**config.mk**
```make
export PLATFORM = ihp-sg13g2
export DESIGN_NAME = rv32i_seq_ctrl_flat
export DESIGN_NICKNAME = d
export VERILOG_FILES = /design/src/rtl/rv32i_seq_ctrl_if.sv /design/src/rtl/rv32i_seq_ctrl.sv /design/src/flat_wrapper.sv
export SDC_FILE = /design/constraint.sdc
export NUM_CORES = 1
export LEC_CHECK = 0
export BUFFER_PORTS_ARGS = -buffer_cell sg13g2_buf_1
export CORE_ASPECT_RATIO = 0.8
export CORE_MARGIN = 20
export CORE_UTILIZATION = 40
export CTS_CLUSTER_DIAMETER = 120
export CTS_CLUSTER_SIZE = 4
export DETAILED_ROUTE_END_ITERATION = 8
export PLACE_DENSITY = 0.66
export SETUP_SLACK_MARGIN = 0.02
export SLEW_MARGIN = 20
export SYNTH_ARGS = -nofsm -noshare
export SYNTH_HDL_FRONTEND = slang
export SYNTH_SLANG_ARGS = --single-unit
export TNS_END_PERCENT = 100
```
**constraint.sdc**
```tcl
create_clock -name i_clk -period 2.55 [get_ports i_clk]
set_clock_uncertainty 0.1 [all_clocks]
set_input_delay 0 -clock i_clk [delete_from_list [all_inputs] [get_ports i_clk]]
set_output_delay 0 -clock i_clk [all_outputs]
set_load 0.02 [all_outputs]
```
**src/rtl/rv32i_seq_ctrl_if.sv**
```systemverilog
// Handshake bundle between the RV32I sequencer, the decoder,
// the instruction/data memories and the datapath enables.
interface rv32i_seq_ctrl_if;
  logic        i_insn_vld;
  logic        i_is_load;
  logic        i_mem_wren;
  logic        i_rd_wren;
  logic        i_imem_ack;
  logic        i_dmem_ack;
  logic        o_imem_req;
  logic        o_ir_en;
  logic        o_dmem_req;
  logic        o_dmem_we;
  logic        o_rd_wren;
  logic        o_pc_en;
  logic        o_retire;
  logic [31:0] o_instret;
  logic        o_trap;
  logic [1:0]  o_trap_cause;

  modport master (
    input  i_insn_vld, i_is_load, i_mem_wren, i_rd_wren,
    input  i_imem_ack, i_dmem_ack,
    output o_imem_req, o_ir_en, o_dmem_req, o_dmem_we,
    output o_rd_wren, o_pc_en, o_retire, o_instret,
    output o_trap, o_trap_cause
  );

  modport slave (
    output i_insn_vld, i_is_load, i_mem_wren, i_rd_wren,
    output i_imem_ack, i_dmem_ack,
    input  o_imem_req, o_ir_en, o_dmem_req, o_dmem_we,
    input  o_rd_wren, o_pc_en, o_retire, o_instret,
    input  o_trap, o_trap_cause
  );
endinterface

```
**src/rtl/rv32i_seq_ctrl.sv**
```systemverilog
// Multi-cycle RV32I sequencer: FETCH/DECODE/EXEC/MEM/WB with
// memory handshakes, wait timeouts and a sticky trap state.
module rv32i_seq_ctrl #(
  parameter int unsigned MEM_TIMEOUT = 255,
  parameter int unsigned CNT_W       = 8
) (
  input logic              i_clk,
  input logic              i_rst,
  rv32i_seq_ctrl_if.master bus
);

  typedef enum logic [2:0] {
    S_FETCH,
    S_DECODE,
    S_EXEC,
    S_MEM,
    S_WB,
    S_TRAP
  } state_t;

  localparam logic [CNT_W-1:0] CNT_LAST =
    CNT_W'(MEM_TIMEOUT - 1);

  if (MEM_TIMEOUT < 1 || MEM_TIMEOUT >= (2 ** CNT_W))
  begin : g_bad_timeout
    $error("MEM_TIMEOUT out of range for CNT_W");
  end

  state_t           state;
  logic [CNT_W-1:0] cnt;
  logic             ld_f;
  logic             st_f;
  logic             rd_f;
  logic [31:0]      instret_q;
  logic [1:0]       cause_q;
  logic             wait_last;

  assign wait_last = (cnt == CNT_LAST);

  always_ff @(posedge i_clk or posedge i_rst) begin
    if (i_rst) begin
      state     <= S_FETCH;
      cnt       <= '0;
      ld_f      <= 1'b0;
      st_f      <= 1'b0;
      rd_f      <= 1'b0;
      instret_q <= '0;
      cause_q   <= 2'b00;
    end else begin
      unique case (state)
        S_FETCH: begin
          if (bus.i_imem_ack) begin
            state <= S_DECODE;
          end else if (wait_last) begin
            state   <= S_TRAP;
            cause_q <= 2'b10;
          end else begin
            cnt <= cnt + 1'b1;
          end
        end
        S_DECODE: begin
          ld_f <= bus.i_is_load;
          st_f <= bus.i_mem_wren;
          rd_f <= bus.i_rd_wren;
          if (!bus.i_insn_vld) begin
            state   <= S_TRAP;
            cause_q <= 2'b01;
          end else begin
            state <= S_EXEC;
          end
        end
        S_EXEC: begin
          cnt <= '0;
          if (ld_f || st_f) state <= S_MEM;
          else              state <= S_WB;
        end
        S_MEM: begin
          if (bus.i_dmem_ack) begin
            state <= S_WB;
          end else if (wait_last) begin
            state   <= S_TRAP;
            cause_q <= 2'b11;
          end else begin
            cnt <= cnt + 1'b1;
          end
        end
        S_WB: begin
          instret_q <= instret_q + 32'd1;
          cnt       <= '0;
          state     <= S_FETCH;
        end
        S_TRAP: begin
          state <= S_TRAP;
        end
        default: begin
          state <= S_FETCH;
        end
      endcase
    end
  end

  // reset gates reqs so an aborted access drops at once
  assign bus.o_imem_req   = (state == S_FETCH) && !i_rst;
  assign bus.o_ir_en      = bus.o_imem_req && bus.i_imem_ack;
  assign bus.o_dmem_req   = (state == S_MEM) && !i_rst;
  assign bus.o_dmem_we    = bus.o_dmem_req && st_f;
  assign bus.o_pc_en      = (state == S_WB) && !i_rst;
  assign bus.o_retire     = bus.o_pc_en;
  assign bus.o_rd_wren    = bus.o_pc_en && rd_f && !st_f;
  assign bus.o_instret    = instret_q;
  assign bus.o_trap       = (state == S_TRAP);
  assign bus.o_trap_cause = cause_q;

endmodule

```
**src/flat_wrapper.sv**
```systemverilog
// flat-port wrapper written by rule: the top's interface ports become plain ports
module rv32i_seq_ctrl_flat 
#(
  parameter int unsigned MEM_TIMEOUT = 255,
  parameter int unsigned CNT_W       = 8
)
  (i_clk, i_rst, bus_i_insn_vld, bus_i_is_load, bus_i_mem_wren, bus_i_rd_wren, bus_i_imem_ack, bus_i_dmem_ack, bus_o_imem_req, bus_o_ir_en, bus_o_dmem_req, bus_o_dmem_we, bus_o_rd_wren, bus_o_pc_en, bus_o_retire, bus_o_instret, bus_o_trap, bus_o_trap_cause);
  rv32i_seq_ctrl_if bus_i ();
  input logic i_clk;
  input logic i_rst;
  input wire logic [$bits(bus_i.i_insn_vld)-1:0] bus_i_insn_vld;
  input wire logic [$bits(bus_i.i_is_load)-1:0] bus_i_is_load;
  input wire logic [$bits(bus_i.i_mem_wren)-1:0] bus_i_mem_wren;
  input wire logic [$bits(bus_i.i_rd_wren)-1:0] bus_i_rd_wren;
  input wire logic [$bits(bus_i.i_imem_ack)-1:0] bus_i_imem_ack;
  input wire logic [$bits(bus_i.i_dmem_ack)-1:0] bus_i_dmem_ack;
  output wire logic [$bits(bus_i.o_imem_req)-1:0] bus_o_imem_req;
  output wire logic [$bits(bus_i.o_ir_en)-1:0] bus_o_ir_en;
  output wire logic [$bits(bus_i.o_dmem_req)-1:0] bus_o_dmem_req;
  output wire logic [$bits(bus_i.o_dmem_we)-1:0] bus_o_dmem_we;
  output wire logic [$bits(bus_i.o_rd_wren)-1:0] bus_o_rd_wren;
  output wire logic [$bits(bus_i.o_pc_en)-1:0] bus_o_pc_en;
  output wire logic [$bits(bus_i.o_retire)-1:0] bus_o_retire;
  output wire logic [$bits(bus_i.o_instret)-1:0] bus_o_instret;
  output wire logic [$bits(bus_i.o_trap)-1:0] bus_o_trap;
  output wire logic [$bits(bus_i.o_trap_cause)-1:0] bus_o_trap_cause;
  assign bus_i.i_insn_vld = bus_i_insn_vld;
  assign bus_i.i_is_load = bus_i_is_load;
  assign bus_i.i_mem_wren = bus_i_mem_wren;
  assign bus_i.i_rd_wren = bus_i_rd_wren;
  assign bus_i.i_imem_ack = bus_i_imem_ack;
  assign bus_i.i_dmem_ack = bus_i_dmem_ack;
  assign bus_o_imem_req = bus_i.o_imem_req;
  assign bus_o_ir_en = bus_i.o_ir_en;
  assign bus_o_dmem_req = bus_i.o_dmem_req;
  assign bus_o_dmem_we = bus_i.o_dmem_we;
  assign bus_o_rd_wren = bus_i.o_rd_wren;
  assign bus_o_pc_en = bus_i.o_pc_en;
  assign bus_o_retire = bus_i.o_retire;
  assign bus_o_instret = bus_i.o_instret;
  assign bus_o_trap = bus_i.o_trap;
  assign bus_o_trap_cause = bus_i.o_trap_cause;
  rv32i_seq_ctrl #(.MEM_TIMEOUT(MEM_TIMEOUT), .CNT_W(CNT_W)) u_core (.i_clk(i_clk), .i_rst(i_rst), .bus(bus_i));
endmodule
```
**ihp-sg13g2_excerpts/config.mk**
```make
# Excerpt of ihp-sg13g2/config.mk
# A value set with ?= is a default, which the design's own settings replace.
export DONT_USE_CELLS += \
sg13g2_lgcp_1 \
sg13g2_sighold \
sg13g2_slgcp_1 \
sg13g2_dfrbp_2
export MIN_ROUTING_LAYER    ?= Metal2
export MAX_ROUTING_LAYER    ?= Metal5
```
**ihp-sg13g2_excerpts/tech.lef**
```lef
# Excerpt of ihp-sg13g2/lef/sg13g2_tech.lef
LAYER Metal2
  TYPE ROUTING ;
  DIRECTION VERTICAL ;
  PITCH 0.48 ;
  WIDTH 0.20 ;
END Metal2
LAYER Metal3
  TYPE ROUTING ;
  DIRECTION HORIZONTAL ;
  PITCH 0.42 ;
  WIDTH 0.20 ;
END Metal3
LAYER Metal4
  TYPE ROUTING ;
  DIRECTION VERTICAL ;
  PITCH 0.48 ;
  WIDTH 0.20 ;
END Metal4
LAYER Metal5
  TYPE ROUTING ;
  DIRECTION HORIZONTAL ;
  PITCH 0.42 ;
  WIDTH 0.20 ;
END Metal5
# Excerpt of ihp-sg13g2/lef/sg13g2_stdcell.lef
SITE CoreSite
  CLASS CORE ;
  SIZE 0.48 BY 3.78 ;
END CoreSite
```
**ihp-sg13g2_excerpts/setRC.tcl**
```tcl
# Excerpt of ihp-sg13g2/setRC.tcl
# kohm/um and pF/um, for estimates until the routed wires are extracted.
set_layer_rc -layer Metal2 -resistance 2.53519E-03 -capacitance 1.69121E-04
set_layer_rc -layer Metal3 -resistance 1.54329E-03 -capacitance 1.82832E-04
set_layer_rc -layer Metal4 -resistance 6.31424E-04 -capacitance 1.66454E-04
set_layer_rc -layer Metal5 -resistance 6.84051E-04 -capacitance 8.57431E-05
set_wire_rc -signal -resistance 2.07259E-03 -capacitance 1.73072E-04
set_wire_rc -clock -resistance 2.48603E-03 -capacitance 1.44812E-04
```
**ihp-sg13g2_excerpts/cells.lib**
```liberty
/* Parts of the Liberty data used for synthesis and timing (excerpt, values as in the source). It
   holds, for a selection of cell families, the type with the most total area after synthesis (run
   1). It also covers part of the worst setup path after synthesis (run 1). Delay tables are given
   for some arcs of that path, cut to the rows and columns near its slews and loads. Of an arc's
   conditions, only those that set its delay on the path are kept. Other cells, attributes and
   tables are omitted. */
/* ihp-sg13g2/lib/sg13g2_stdcell_typ_1p20V_25C.lib */
library (sg13g2_stdcell_typ_1p20V_25C) {
  delay_model : table_lookup;
  capacitive_load_unit (1,pf);
  leakage_power_unit : "1pW";
  time_unit : "1ns";
  voltage_unit : "1V";
  nom_temperature : 25;
  nom_voltage : 1.2;
  operating_conditions (sg13g2_stdcell_typ_1p20V_25C) {
    process : 1;
    temperature : 25;
    voltage : 1.2;
  }
  lu_table_template (TIMING_DELAY_7x7ds1) {
    variable_1 : input_net_transition;
    variable_2 : total_output_net_capacitance;
  }
  cell (sg13g2_dfrbpq_1) {
    area : 48.9888;
    cell_leakage_power : 510.516;
    pin (Q) {
      direction : "output";
      function : "IQ";
      max_capacitance : 0.3;
      timing () {
        related_pin : "CLK";
        timing_sense : non_unate;
        timing_type : rising_edge;
        cell_rise (TIMING_DELAY_7x7ds1) {
          index_1 ("0.0186, 0.0966");
          index_2 ("0.001, 0.0234, 0.039");
          values ( \
            "0.156312, 0.221556, 0.264872", \
            "0.193883, 0.259702, 0.303134" \
          );
        }
      }
    }
    pin (CLK) {
      direction : "input";
      capacitance : 0.00276968;
    }
    pin (D) {
      direction : "input";
      capacitance : 0.00141962;
    }
    pin (RESET_B) {
      direction : "input";
      capacitance : 0.00508666;
    }
    ff (IQ,IQN) {
      clear : "RESET_B'";
      clocked_on : "CLK";
      next_state : "D";
    }
  }
  cell (sg13g2_nand4_1) {
    area : 10.8864;
    pin (Y) {
      direction : "output";
      function : "!(A*B*C*D)";
      max_capacitance : 0.3;
      timing () {
        related_pin : "A";
        timing_sense : negative_unate;
        timing_type : combinational;
        cell_fall (TIMING_DELAY_7x7ds1) {
          index_1 ("0.174, 0.3294, 0.6408");
          index_2 ("0.001, 0.0234");
          values ( \
            "0.101703, 0.302745", \
            "0.128065, 0.362824", \
            "0.166688, 0.458366" \
          );
        }
      }
      timing () {
        related_pin : "B";
        timing_sense : negative_unate;
        timing_type : combinational;
        cell_fall (TIMING_DELAY_7x7ds1) {
          index_1 ("0.0966, 0.174");
          index_2 ("0.001, 0.0234, 0.039");
          values ( \
            "0.0971045, 0.281225, 0.404159", \
            "0.115536, 0.311595, 0.435433" \
          );
        }
      }
    }
    pin (A) {
      direction : "input";
      capacitance : 0.00287103;
    }
    pin (B) {
      direction : "input";
      capacitance : 0.00301034;
    }
    pin (C) {
      direction : "input";
      capacitance : 0.00302907;
    }
    pin (D) {
      direction : "input";
      capacitance : 0.00299934;
    }
  }
  cell (sg13g2_nor2_1) {
    area : 7.2576;
    cell_leakage_power : 82.9235;
    pin (Y) {
      direction : "output";
      function : "!(A+B)";
      max_capacitance : 0.3;
    }
    pin (A) {
      direction : "input";
      capacitance : 0.00304068;
    }
    pin (B) {
      direction : "input";
      capacitance : 0.00291906;
    }
  }
  cell (sg13g2_nor3_1) {
    area : 9.072;
    pin (Y) {
      direction : "output";
      function : "!(A+B+C)";
      max_capacitance : 0.3;
      timing () {
        related_pin : "C";
        timing_sense : negative_unate;
        timing_type : combinational;
        cell_rise (TIMING_DELAY_7x7ds1) {
          index_1 ("0.0966, 0.174, 0.3294");
          index_2 ("0.001, 0.0234");
          values ( \
            "0.079928, 0.28532", \
            "0.0963977, 0.315647", \
            "0.11943, 0.375461" \
          );
        }
      }
    }
    pin (A) {
      direction : "input";
      capacitance : 0.00301098;
    }
    pin (B) {
      direction : "input";
      capacitance : 0.00302226;
    }
    pin (C) {
      direction : "input";
      capacitance : 0.00289876;
    }
  }
  cell (sg13g2_nor4_2) {
    area : 21.7728;
    pin (Y) {
      direction : "output";
      function : "!(A+B+C+D)";
      max_capacitance : 0.6;
      timing () {
        related_pin : "B";
        timing_sense : negative_unate;
        timing_type : combinational;
        cell_rise (TIMING_DELAY_7x7ds1) {
          index_1 ("0.0966, 0.174, 0.3294");
          index_2 ("0.001, 0.0468");
          values ( \
            "0.131772, 0.407908", \
            "0.148284, 0.429142", \
            "0.171035, 0.469407" \
          );
        }
      }
    }
    pin (A) {
      direction : "input";
      capacitance : 0.00575888;
    }
    pin (B) {
      direction : "input";
      capacitance : 0.00571716;
    }
    pin (C) {
      direction : "input";
      capacitance : 0.00567206;
    }
    pin (D) {
      direction : "input";
      capacitance : 0.00553397;
    }
  }
  cell (sg13g2_o21ai_1) {
    area : 9.072;
    cell_leakage_power : 126.64;
    pin (Y) {
      direction : "output";
      function : "!((A1+A2)*B1)";
      max_capacitance : 0.3;
    }
    pin (A1) {
      direction : "input";
      capacitance : 0.00337155;
    }
    pin (A2) {
      direction : "input";
      capacitance : 0.0033406;
    }
    pin (B1) {
      direction : "input";
      capacitance : 0.00320963;
    }
  }
  cell (sg13g2_xnor2_1) {
    area : 14.5152;
    cell_leakage_power : 194.767;
    pin (Y) {
      direction : "output";
      function : "!(A^B)";
      max_capacitance : 0.3;
    }
    pin (A) {
      direction : "input";
      capacitance : 0.00562179;
    }
    pin (B) {
      direction : "input";
      capacitance : 0.00508831;
    }
  }
  cell (sg13g2_xor2_1) {
    area : 14.5152;
    pin (X) {
      direction : "output";
      function : "(A^B)";
      max_capacitance : 0.3;
      timing () {
        related_pin : "B";
        timing_sense : positive_unate;
        timing_type : combinational;
        when : "!A";
        cell_rise (TIMING_DELAY_7x7ds1) {
          index_1 ("0.0966, 0.174");
          index_2 ("0.001, 0.0234, 0.039");
          values ( \
            "0.106176, 0.236836, 0.326459", \
            "0.127468, 0.258204, 0.347816" \
          );
        }
      }
    }
    pin (A) {
      direction : "input";
      capacitance : 0.00574527;
    }
    pin (B) {
      direction : "input";
      capacitance : 0.00513561;
    }
  }
}
```
# ---- Use of the excerpt's cells after synthesis (run 1)
# cell count area_um2
set synth_cell_usage {}
lappend synth_cell_usage {dfrbpq_1 48 2351.5}
lappend synth_cell_usage {xnor2_1 19 275.8}
lappend synth_cell_usage {xor2_1 13 188.7}
lappend synth_cell_usage {nor2_1 23 166.9}
lappend synth_cell_usage {o21ai_1 16 145.2}
lappend synth_cell_usage {nor3_1 13 117.9}
lappend synth_cell_usage {nand4_1 9 98.0}
lappend synth_cell_usage {nor4_2 1 21.8}
lappend synth_cell_usage {{types not in the excerpt (16)} 100 894.3}
lappend synth_cell_usage {{all cells} 242 4260.0}

# ---- Cell delays on the worst setup path before layout (run 1)
# No wires, ideal clock.
dict set report synth_launch {
  path_kind {register to register}
  launch_clock_arrival_ns 0.0000
}
# cell pins edges input_slew_ns fanout load_pF cell_delay_ns
set synth_path_arcs {}
lappend synth_path_arcs {dfrbpq_1 {CLK to Q} {rise to rise} 0.0000 4 0.0319 0.2360}
lappend synth_path_arcs {nand4_1 {B to Y} {rise to fall} 0.1370 4 0.0146 0.2220}
lappend synth_path_arcs {nor4_2 {B to Y} {fall to rise} 0.2038 8 0.0264 0.3102}
lappend synth_path_arcs {nand4_1 {A to Y} {rise to fall} 0.2850 6 0.0195 0.3062}
lappend synth_path_arcs {nor3_1 {C to Y} {fall to rise} 0.2746 1 0.0052 0.1571}
lappend synth_path_arcs {xor2_1 {B to X} {rise to rise} 0.1412 1 0.0014 0.1208}
dict set report synth_capture {
  arrival_time_ns 1.3522
  required_ns 2.3246
  path_slack_ns 0.9724
}

==> metrics.txt, run 1 <==
Min Clock Period, post-route 1.91 ns; post-synthesis instance area 4260 sq um; relative area change from synthesis to final layout 14.2%; number of antenna repair diodes 0; average routed wire per standard cell 23.9 um; TritonCTS clock tree built; count of warnings emitted by yosys 1; run status completed; share of post-route cells with drive strength above 1 3.54%; die area 20600 sq um; slew margin rel. 82.0%; initial antenna violation count 0; Skew-Pair Late Insertion Delay 0.23 ns; max-fanout violation count 0; Well-Tap Cells 0; Critical-path top delay cell sg13g2_nor4_2; Net Sw Frac 12.6%; final worst path period share 74.7%; CP startpoint kind register; worst min-delay path category in2reg; clock net sink count 48; Total Neg Setup Slack 0 ns; biggest area consumer among synthesized cells sg13g2_dfrbpq_1; initial core utilization 42.5%; DRC viols 0; number of max-cap violations 0; final estimated routing congestion in global placement 0.471; all-layer global routing usage 5.21%; worst endpoint required time 2.55 ns; WHS 0.111 ns; power consumption 1.31 mW; RSZ-0062 raised after global routing no; worst IR drop on VDD 2.03 mV; combinational cell fraction of total power 1.8%; endpoint arrival time on the critical path 1.91 ns; Core Rows 23; die outline height 132 um; setup repair bufs after CTS 0; worst-margin pin slew 0.450 ns; final setup vio count 0; post-synth cell types 24; final hold viol count 0; largest cells by area after synthesis sg13g2_dfrbpq_1 55%, sg13g2_xnor2_1 6.5%, sg13g2_xor2_1 4.4%; internal power contribution 1.14 mW; Post-Synthesis Mean Instance Area 17.6 sq um; worst min-delay path startpoint bus_i_imem_ack; total of flip-flops plus latches after synthesis 48; Floorplan Core Area 10000 sq um; Most Frequent Cell on Critical Path sg13g2_nand4_1; number of vias after detailed routing 1824; drt total wl 7420 um; Clock Tree Root sg13g2_buf_4; Crit path largest cell delay 0.45 ns; clock slew at the register clock pins of the worst setup and hold paths 0.04 ns; Switching Power 0.164 mW; Final Slew Violations 0; setup slack after layout 0.645 ns; post-detailed-placement half-perimeter wirelength 5810 um; number of global-route vias before repair 1967; worst-path maximum fanout 8; highest attainable clock frequency 525 MHz; GRT Residual Overflow 0; number of buffers inserted by port buffering 49; startpoint-to-endpoint class of the critical path reg2reg; most used cells in the layout excluding fill and tap cells 62 x sg13g2_buf_1, 48 x sg13g2_dfrbpq_1, 23 x sg13g2_nor2_1; top-level port count 50; ratio of routed vias to standard cells 5.86; Nets 321; violation count after the first detailed-routing iteration 83; first-pass iteration count of the detailed router 4; register area share after synthesis 55.2%; pin count of the biggest net entering global routing 9; first-pass GRT wire length 12000 um; clock power share 21.4%; Reg-to-Reg Start u_core.state[2]$_DFF_PP0_; Die W 155 um; area share of the largest cell type after synthesis 55.2%; launch point of the critical path u_core.state[2]$_DFF_PP0_; commonest non-fill, non-tap cell in the layout sg13g2_buf_1; post-route antenna net violation count 0; power density over cell area 269 nW/um^2; Post-Syn Instances 242; cell breakdown of the critical path nand4_1 > nor4_2 > nand4_1 > nor3_1 > xor2_1; post-synthesis net count 250; Max clock buf depth 2; H-tree depth 3; kind of capture point of the worst setup path register; number of clock buffers inserted by TritonCTS 9; register share of total power 76.8%; leakage power 338 nW; pre-CTS setup slack 0.674 ns
## critical path, delay by kind of cell, from the launching register on
kind | cells | cell delay, ns
XOR/XNOR | 1 | 0.13
flip-flops | 1 | 0.24
AND/OR/NAND/NOR | 4 | 1.31
## per-stage QoR
stage	std cells	util [%]	cell area [sq um]
after CTS	311	48.6	4870
after detailed placement	296	46.3	4640
final	311	48.6	4870
after floorplan	242	-	4260
after global routing	311	48.6	4870
after global placement	296	46.3	4640
## logic make-up after synthesis
logic type,after synthesis,share of synthesized area (%)
AO/OA/AOI/OAI,35,7.66
XOR/XNOR,32,10.9
buffers and inverters,26,4.09
flip-flops,48,55.2
multiplexers,3,1.28
AND/OR/NAND/NOR,98,20.9
## synth_stat cells
master	count
sg13g2_or3_1	2
sg13g2_nand2_1	16
sg13g2_nor4_2	1
sg13g2_nand3b_1	2
sg13g2_xnor2_1	19
sg13g2_a22oi_1	5
sg13g2_nor2_1	23
sg13g2_xor2_1	13
sg13g2_dfrbpq_1	48
sg13g2_a21oi_1	14
sg13g2_nor2b_1	3
sg13g2_and2_1	5
sg13g2_mux2_1	3
sg13g2_inv_1	17
sg13g2_nand3_1	11
sg13g2_buf_8	1
sg13g2_buf_1	8
sg13g2_nand4_1	9
sg13g2_nor3_1	13
sg13g2_and3_1	2
sg13g2_and4_1	2
sg13g2_or2_1	4
sg13g2_nor4_1	5
sg13g2_o21ai_1	16
## registers in the layout, indices dropped and copies added, names as in the netlist
name	cells
u_core.ld_f	1
u_core.rd_f	1
u_core.st_f	1
u_core.bus.o_instret	32
u_core.cnt	8
u_core.state	3
u_core.bus.o_trap_cause	2
## layout make-up
type                    instances  area [sq um]
multi-input cells             168          1730
inverters                      17          92.5
fillers                       596          5150
flip-flops and latches         48          2350
repair buffers                 69           557
clock buffers                   9           131
## path summary, 6_finish.rpt
path                                                             end  slack (ns)  cells after the start
worst min-delay path                       u_core.state[0]$_DFF_PP0_        0.11                      4
worst min register to register  u_core.bus.o_instret[31]$_DFFE_PP0P_        0.17                      1
worst max register to register  u_core.bus.o_instret[29]$_DFFE_PP0P_        0.64                      5
max in group asynchronous       u_core.bus.o_instret[12]$_DFFE_PP0P_        1.30                      6
worst max-delay path            u_core.bus.o_instret[29]$_DFFE_PP0P_        0.64                      5
min in group asynchronous                    u_core.st_f$_DFFE_PP0P_        0.38                      3
## power groups by stage
stage	registers, mW	clock network, mW	logic (mW)
after global routing	1.00	0.311	0.0258
after global placement	1.02	0	0.0177
after floorplan	1.02	0	0.00844
after CTS	1.00	0.290	0.0235
after detailed placement	1.02	0	0.0178
final	1.01	0.280	0.0232
## what timing repair did
action,CTS,global route
hold buffers,6,0
endpoints found under the hold margin,10,0
endpoints found under the setup margin,0,0
gates resized for setup,0,0
## per-layer routing
layer / vias to the layer above / wire length, um / track usage, %
Metal5: - / 0 / 0
Metal4: 0 / 73 / 0
Metal3: 21 / 3470 / 9.11
Metal2: 799 / 3880 / 12.0
Metal1: 1004 / - / -
No activity file was read; power rests on OpenSTA's default activity.
==> run 2, diff against run 1 <==
--- a/config.mk
+++ b/config.mk
@@ -5,6 +5,7 @@
 export SDC_FILE = /design/constraint.sdc
 export NUM_CORES = 1
 export LEC_CHECK = 0
+export ABC_AREA = 1
 export BUFFER_PORTS_ARGS = -buffer_cell sg13g2_buf_1
 export CORE_ASPECT_RATIO = 0.8
 export CORE_MARGIN = 20
@@ -12,7 +13,7 @@
 export CTS_CLUSTER_DIAMETER = 120
 export CTS_CLUSTER_SIZE = 4
 export DETAILED_ROUTE_END_ITERATION = 8
-export PLACE_DENSITY = 0.66
+export PLACE_DENSITY = 0.69
 export SETUP_SLACK_MARGIN = 0.02
 export SLEW_MARGIN = 20
 export SYNTH_ARGS = -nofsm -noshare
==> constraint.sdc (replaced) <==
create_clock -name i_clk -period 1.6 [get_ports i_clk]
set_clock_uncertainty 0.1 [all_clocks]
set_input_delay 0 -clock i_clk [delete_from_list [all_inputs] [get_ports i_clk]]
set_output_delay 0 -clock i_clk [all_outputs]
set_load 0.02 [all_outputs]
==> metrics.txt, run 2 <==
DP Area 4610 sq um; number of global-route vias before repair 1933; die area 20100 sq um; post-synthesis instance area 4120 sq um; Post-Syn Instances 243; number of clock buffers inserted by TritonCTS 9; ratio of routed vias to standard cells 5.50; final hold viol count 0; GRT Residual Overflow 0; worst endpoint required time 1.61 ns; combinational cell fraction of total power 21.6%; Min Clock Period, post-route 1.49 ns; drt total wl 7150 um; initial core utilization 42.0%; top cells by count, synth 48 x sg13g2_dfrbpq_1, 33 x sg13g2_inv_1, 32 x sg13g2_nor2_1, 25 x sg13g2_nand2_1, 17 x sg13g2_xnor2_1; number of buffers inserted by port buffering 49; DRC viols 0; power density over cell area 626 nW/um^2; CP startpoint kind register; biggest area consumer among synthesized cells sg13g2_dfrbpq_1; commonest non-fill, non-tap cell in the layout sg13g2_buf_1; top-level port count 50; initial antenna violation count 0; final instance count without filler cells 334; final setup vio count 0; final estimated routing congestion in global placement 0.510; ys flop type sg13g2_dfrbpq_1; worst-path maximum fanout 6; Well-Tap Cells 0; wire length on Metal2 3720 um; Net Sw Frac 24.0%; relative area change from synthesis to final layout 20.3%; worst min-delay path category in2async; number of max-cap violations 0; first-pass GRT wire length 11500 um; pin count of the biggest net entering global routing 9; area share of the largest cell type after synthesis 57.1%; die outline height 131 um; TritonCTS clock tree built; most used cells in the layout excluding fill and tap cells 71 x sg13g2_buf_1, 44 x sg13g2_dfrbpq_1, 32 x sg13g2_inv_1; Max clock buf depth 2; leakage power 329 nW; register area share after synthesis 57.1%; endpoint arrival time on the critical path 1.50 ns; H-tree depth 3; post-synth cell types 24; length of routed Metal3 wiring 3360 um; internal power contribution 2.35 mW; post-route antenna net violation count 0; slew margin rel. 91.4%; fin area 4950 sq um; Floorplan Core Area 9810 sq um; highest attainable clock frequency 672 MHz; post-synthesis net count 251; count of warnings emitted by yosys 1; number of vias after detailed routing 1837; register share of total power 63.8%; Final Slew Violations 0; number of antenna repair diodes 0; Nets 344; flip-flop count of the largest register, all copies and words added 32; total instance count after detailed placement 311; max-fanout violation count 0; clock slew at the register clock pins of the worst setup and hold paths 0.05 ns; total of flip-flops plus latches after synthesis 48; largest cells by area after synthesis sg13g2_dfrbpq_1 57%, sg13g2_xnor2_1 6.0%, sg13g2_nor2_1 5.6%; Die W 153 um; average routed wire per standard cell 21.4 um; worst IR drop on VDD 9.63 mV; RSZ-0062 raised after global routing no; Skew-Pair Late Insertion Delay 0.23 ns; run status completed; WHS 0.0625 ns; post-detailed-placement half-perimeter wirelength 5660 um; worst-margin pin slew 0.217 ns; all-layer global routing usage 5.04%; clock power share 14.6%; Switching Power 0.743 mW; kind of capture point of the worst setup path register; final worst path period share 93.0%; share of post-route cells with drive strength above 1 8.98%; startpoint-to-endpoint class of the critical path reg2reg; most common cell in the netlist sg13g2_dfrbpq_1; Metal4 wirelength from detailed routing 72 um; violation count after the first detailed-routing iteration 91; first-pass iteration count of the detailed router 5; Clock Tree Root sg13g2_buf_4; clock net sink count 48; Core Rows 23; Post-Synthesis Mean Instance Area 16.9 sq um; Total Neg Setup Slack 0 ns
-- run 2: worst paths after layout --
kind | start | to | slack, ns | cells past startpoint
hold reg to reg | u_core.bus.o_instret[21]$_DFFE_PP0P_ | u_core.bus.o_instret[21]$_DFFE_PP0P_ | 0.19 | 1
min in group i_clk | u_core.bus.o_instret[21]$_DFFE_PP0P_ | u_core.bus.o_instret[21]$_DFFE_PP0P_ | 0.19 | 1
setup / recovery | u_core.bus.o_instret[16]$_DFFE_PP0P_ | u_core.bus.o_instret[31]$_DFFE_PP0P_ | 0.11 | 10
setup reg to reg | u_core.bus.o_instret[16]$_DFFE_PP0P_ | u_core.bus.o_instret[31]$_DFFE_PP0P_ | 0.11 | 10
max in group asynchronous | i_rst | u_core.bus.o_instret[27]$_DFFE_PP0P_ | 0.87 | 4
hold / removal | i_rst | u_core.bus.o_instret[7]$_DFFE_PP0P_ | 0.06 | 2
-- run 2: power groups by stage --
stage / combinational [mW] / sequential (mW) / clock, mW
after detailed placement: 0.628 / 1.99 / 0
after global placement: 0.624 / 1.98 / 0
after CTS: 0.660 / 1.97 / 0.467
after floorplan: 0.403 / 2.02 / 0
after global routing: 0.752 / 1.99 / 0.511
final: 0.669 / 1.98 / 0.451
-- run 2: critical path, cell delays in order (launching register included) --
cell and delay (ns):
sg13g2_dfrbpq_1 0.21, sg13g2_nand3_1 0.12, sg13g2_nor2_1 0.10, sg13g2_nand3_1 0.14, sg13g2_nor2_2 0.10, sg13g2_nand4_1 0.13, sg13g2_buf_2 0.11, sg13g2_nor3_2 0.10
sg13g2_buf_8 0.11, sg13g2_nand4_1 0.10, sg13g2_nand2_1 0.06
-- run 2: logic make-up (layout without fill, tap and decap cells) --
logic type	Yosys count	after routing	share of synthesized area, %
flip-flops	48	48	57.1
XOR/XNOR	23	23	8.11
multiplexers	3	3	1.32
AND/OR/NAND/NOR	110	110	23.3
buffers and inverters	35	126	4.81
AO/OA/AOI/OAI	24	24	5.29
-- run 2: final cells by class --
type                       instances  area, sq um
clock buffer                       9          131
multi-input combinational        160         1580
fill                             546         4860
sequential                        48         2360
inverter                          34          192
timing repair buffer              83          689
-- run 2: metrics by stage --
step           total power, mW  setup WS (ns)  util (%)
2_1_floorplan             2.42         0.0407         -
3_3_place_gp              2.61         0.0980      47.0
3_5_place_dp              2.62         0.0306      47.0
4_1_cts                   3.10         0.0436      49.8
5_1_grt                   3.26         0.0161      50.5
6_report                  3.10          0.112      50.5
-- run 2: timing repair --
| action | CTS | global route |
|---|---|---|
| gates resized for setup | 1 | 9 |
| setup endpoints to repair | 2 | 18 |
| setup buffers | 1 | 6 |
| endpoints found under the hold margin | 6 | 0 |
| hold buffers | 7 | 0 |
| pin swaps | 1 | 6 |
-- run 2: per-layer routing --
layer / track usage, % / vias to the layer above / share of wire [%]
Metal1: - / 1012 / -
Metal2: 11.8 / 806 / 52
Metal3: 8.69 / 19 / 47
Metal4: 0 / 0 / 1.0
Metal5: 0 / - / 0
==> run 3, diff against run 2 <==
--- a/config.mk
+++ b/config.mk
@@ -5,7 +5,6 @@
 export SDC_FILE = /design/constraint.sdc
 export NUM_CORES = 1
 export LEC_CHECK = 0
-export ABC_AREA = 1
 export BUFFER_PORTS_ARGS = -buffer_cell sg13g2_buf_1
 export CORE_ASPECT_RATIO = 0.8
 export CORE_MARGIN = 20
@@ -13,7 +12,7 @@
 export CTS_CLUSTER_DIAMETER = 120
 export CTS_CLUSTER_SIZE = 4
 export DETAILED_ROUTE_END_ITERATION = 8
-export PLACE_DENSITY = 0.69
+export PLACE_DENSITY = 0.68
 export SETUP_SLACK_MARGIN = 0.02
 export SLEW_MARGIN = 20
 export SYNTH_ARGS = -nofsm -noshare
==> metrics.txt, run 3 (same netlist as run 1, synthesis figures left out) <==
run status completed; DP Area 4720 sq um; leakage power 334 nW; post-route antenna net violation count 0; filler instances 585; uppermost layer routed Metal4; register share of total power 76.2%; wire length on Metal2 4170 um; Metal4 wirelength from detailed routing 63 um; area of combinational cells with multiple inputs 1750 sq um; pin count of the biggest net entering global routing 9; most used cells in the layout excluding fill and tap cells 73 x sg13g2_buf_1, 48 x sg13g2_dfrbpq_1, 23 x sg13g2_nor2_1; worst min-delay path category in2reg; GRT Residual Overflow 0; initial core utilization 42.5%; final estimated routing congestion in global placement 0.478; length of routed Metal3 wiring 3480 um; commonest non-fill, non-tap cell in the layout sg13g2_buf_1; TritonCTS clock tree built; area occupied by registers 2350 sq um; worst endpoint required time 1.62 ns; total instance count after detailed placement 307; Total Neg Setup Slack 0 ns; average routed wire per standard cell 23.6 um; first-pass iteration count of the detailed router 4; initial antenna violation count 0; flip-flop count of the largest register, all copies and words added 32; number of clock buffers inserted by TritonCTS 9; kind of capture point of the worst setup path register; clock net sink count 48; Reg-to-Reg Start u_core.cnt[3]$_DFFE_PP0P_; Switching Power 0.280 mW; worst min-delay path startpoint bus_i_imem_ack; Nets 336; ratio of routed vias to standard cells 5.76; violation count after the first detailed-routing iteration 89; worst-path maximum fanout 5; relative area change from synthesis to final layout 17.5%; Final Slew Violations 0; clock slew at the register clock pins of the worst setup and hold paths 0.05 ns; startpoint-to-endpoint class of the critical path reg2reg; RSZ-0062 raised after global routing no; Min Clock Period, post-route 1.50 ns; internal power contribution 1.82 mW; Skew-Pair Late Insertion Delay 0.24 ns; Core Rows 23; Clock Tree Root sg13g2_buf_4; DRC viols 0; worst IR drop on VDD 3.51 mV; H-tree depth 3; Max clock buf depth 2; final worst path period share 93.5%; number of antenna repair diodes 0; first-pass GRT wire length 12200 um; CP startpoint kind register; fin area 5000 sq um; clock power share 22.1%; share of post-route cells with drive strength above 1 4.91%; highest attainable clock frequency 669 MHz; Well-Tap Cells 0; endpoint arrival time on the critical path 1.51 ns; all-layer global routing usage 5.30%; power density over cell area 420 nW/um^2; slew margin rel. 90.1%; Net Sw Frac 13.3%; worst-margin pin slew 0.249 ns; final instance count without filler cells 326; number of max-cap violations 0; post-detailed-placement half-perimeter wirelength 5970 um; drt total wl 7710 um; die area 20600 sq um; final core utilization 50.0%; max-fanout violation count 0; final setup vio count 0; Die W 155 um; Floorplan Core Area 10000 sq um; top-level port count 50; number of global-route vias before repair 1941; WHS 0.0873 ns; combinational cell fraction of total power 1.7%; number of vias after detailed routing 1878; die outline height 132 um; final hold viol count 0; number of buffers inserted by port buffering 49; launch point of the critical path u_core.cnt[3]$_DFFE_PP0P_
==> run 3: changes by cell type in the layout (fill, tap and decap cells not counted), sizes merged, moves of 3 or more <==
cell | before | now
a22oi | 0 | 5
and2 | 2 | 5
inv | 34 | 17
nand2 | 27 | 16
nor2 | 34 | 23
nor4 | 1 | 6
o21ai | 10 | 16
or2 | 0 | 4
xor2 | 6 | 13
==> run 3: cell type report <==
| cell class | instances | share of cell area (%) |
|---|---|---|
| multi-input cells | 168 | 34.9 |
| repair buffers | 84 | 13.7 |
| clock buffers | 9 | 2.61 |
| flip-flops and latches | 48 | 47.0 |
| inverters | 17 | 1.85 |
==> run 3: final timing paths <==
check / slack [ns] / depth (start not counted) / to
worst min-delay path: 0.09 / 4 / u_core.state[0]$_DFF_PP0_
worst max-delay path: 0.10 / 7 / u_core.state[1]$_DFF_PP0_
worst max register to register: 0.10 / 7 / u_core.state[1]$_DFF_PP0_
min in group asynchronous: 0.36 / 3 / u_core.state[1]$_DFF_PP0_
worst min register to register: 0.18 / 1 / u_core.bus.o_instret[31]$_DFFE_PP0P_
max in group asynchronous: 0.51 / 5 / u_core.bus.o_instret[29]$_DFFE_PP0P_
==> run 3: metal layers <==
metal | track usage [%] | vias up
Metal1 | - | 1035
Metal2 | 13.4 | 821
Metal3 | 8.34 | 22
Metal4 | 0 | 0
Metal5 | 0 | -
==> run 3: per-stage QoR <==
stage	power (mW)	setup slack, ns
4_1_cts	2.11	0.0551
5_1_grt	2.16	0.00845
6_report	2.10	0.105
3_5_place_dp	1.65	0.0171
3_3_place_gp	1.65	0.130
2_1_floorplan	1.64	0.0223
==> run 3: repair_timing <==
action	4_1_cts	5_1_grt
setup buffers	1	3
pin swaps	1	4
hold endpoints to repair	8	0
gates cloned	0	0
hold buffers	6	0
setup endpoints to repair	1	12
resized for setup	0	2
==> run 3: power groups by stage <==
stage / combinational [mW] / clock, mW / sequential (mW)
4_1_cts: 0.0363 / 0.477 / 1.60
2_1_floorplan: 0.0134 / 0 / 1.62
5_1_grt: 0.0402 / 0.518 / 1.60
3_5_place_dp: 0.0290 / 0 / 1.62
6_report: 0.0362 / 0.464 / 1.60
3_3_place_gp: 0.0285 / 0 / 1.62
==> run 3: worst max-delay path: stages (launching register included) <==
cell	delay, ns
sg13g2_dfrbpq_1	0.24
sg13g2_nand4_1	0.18
sg13g2_nor4_1	0.16
sg13g2_buf_2	0.14
sg13g2_nor2_1	0.06
sg13g2_nand3_1	0.05
sg13g2_a21oi_1	0.06
sg13g2_dlygate4sd3_1	0.39
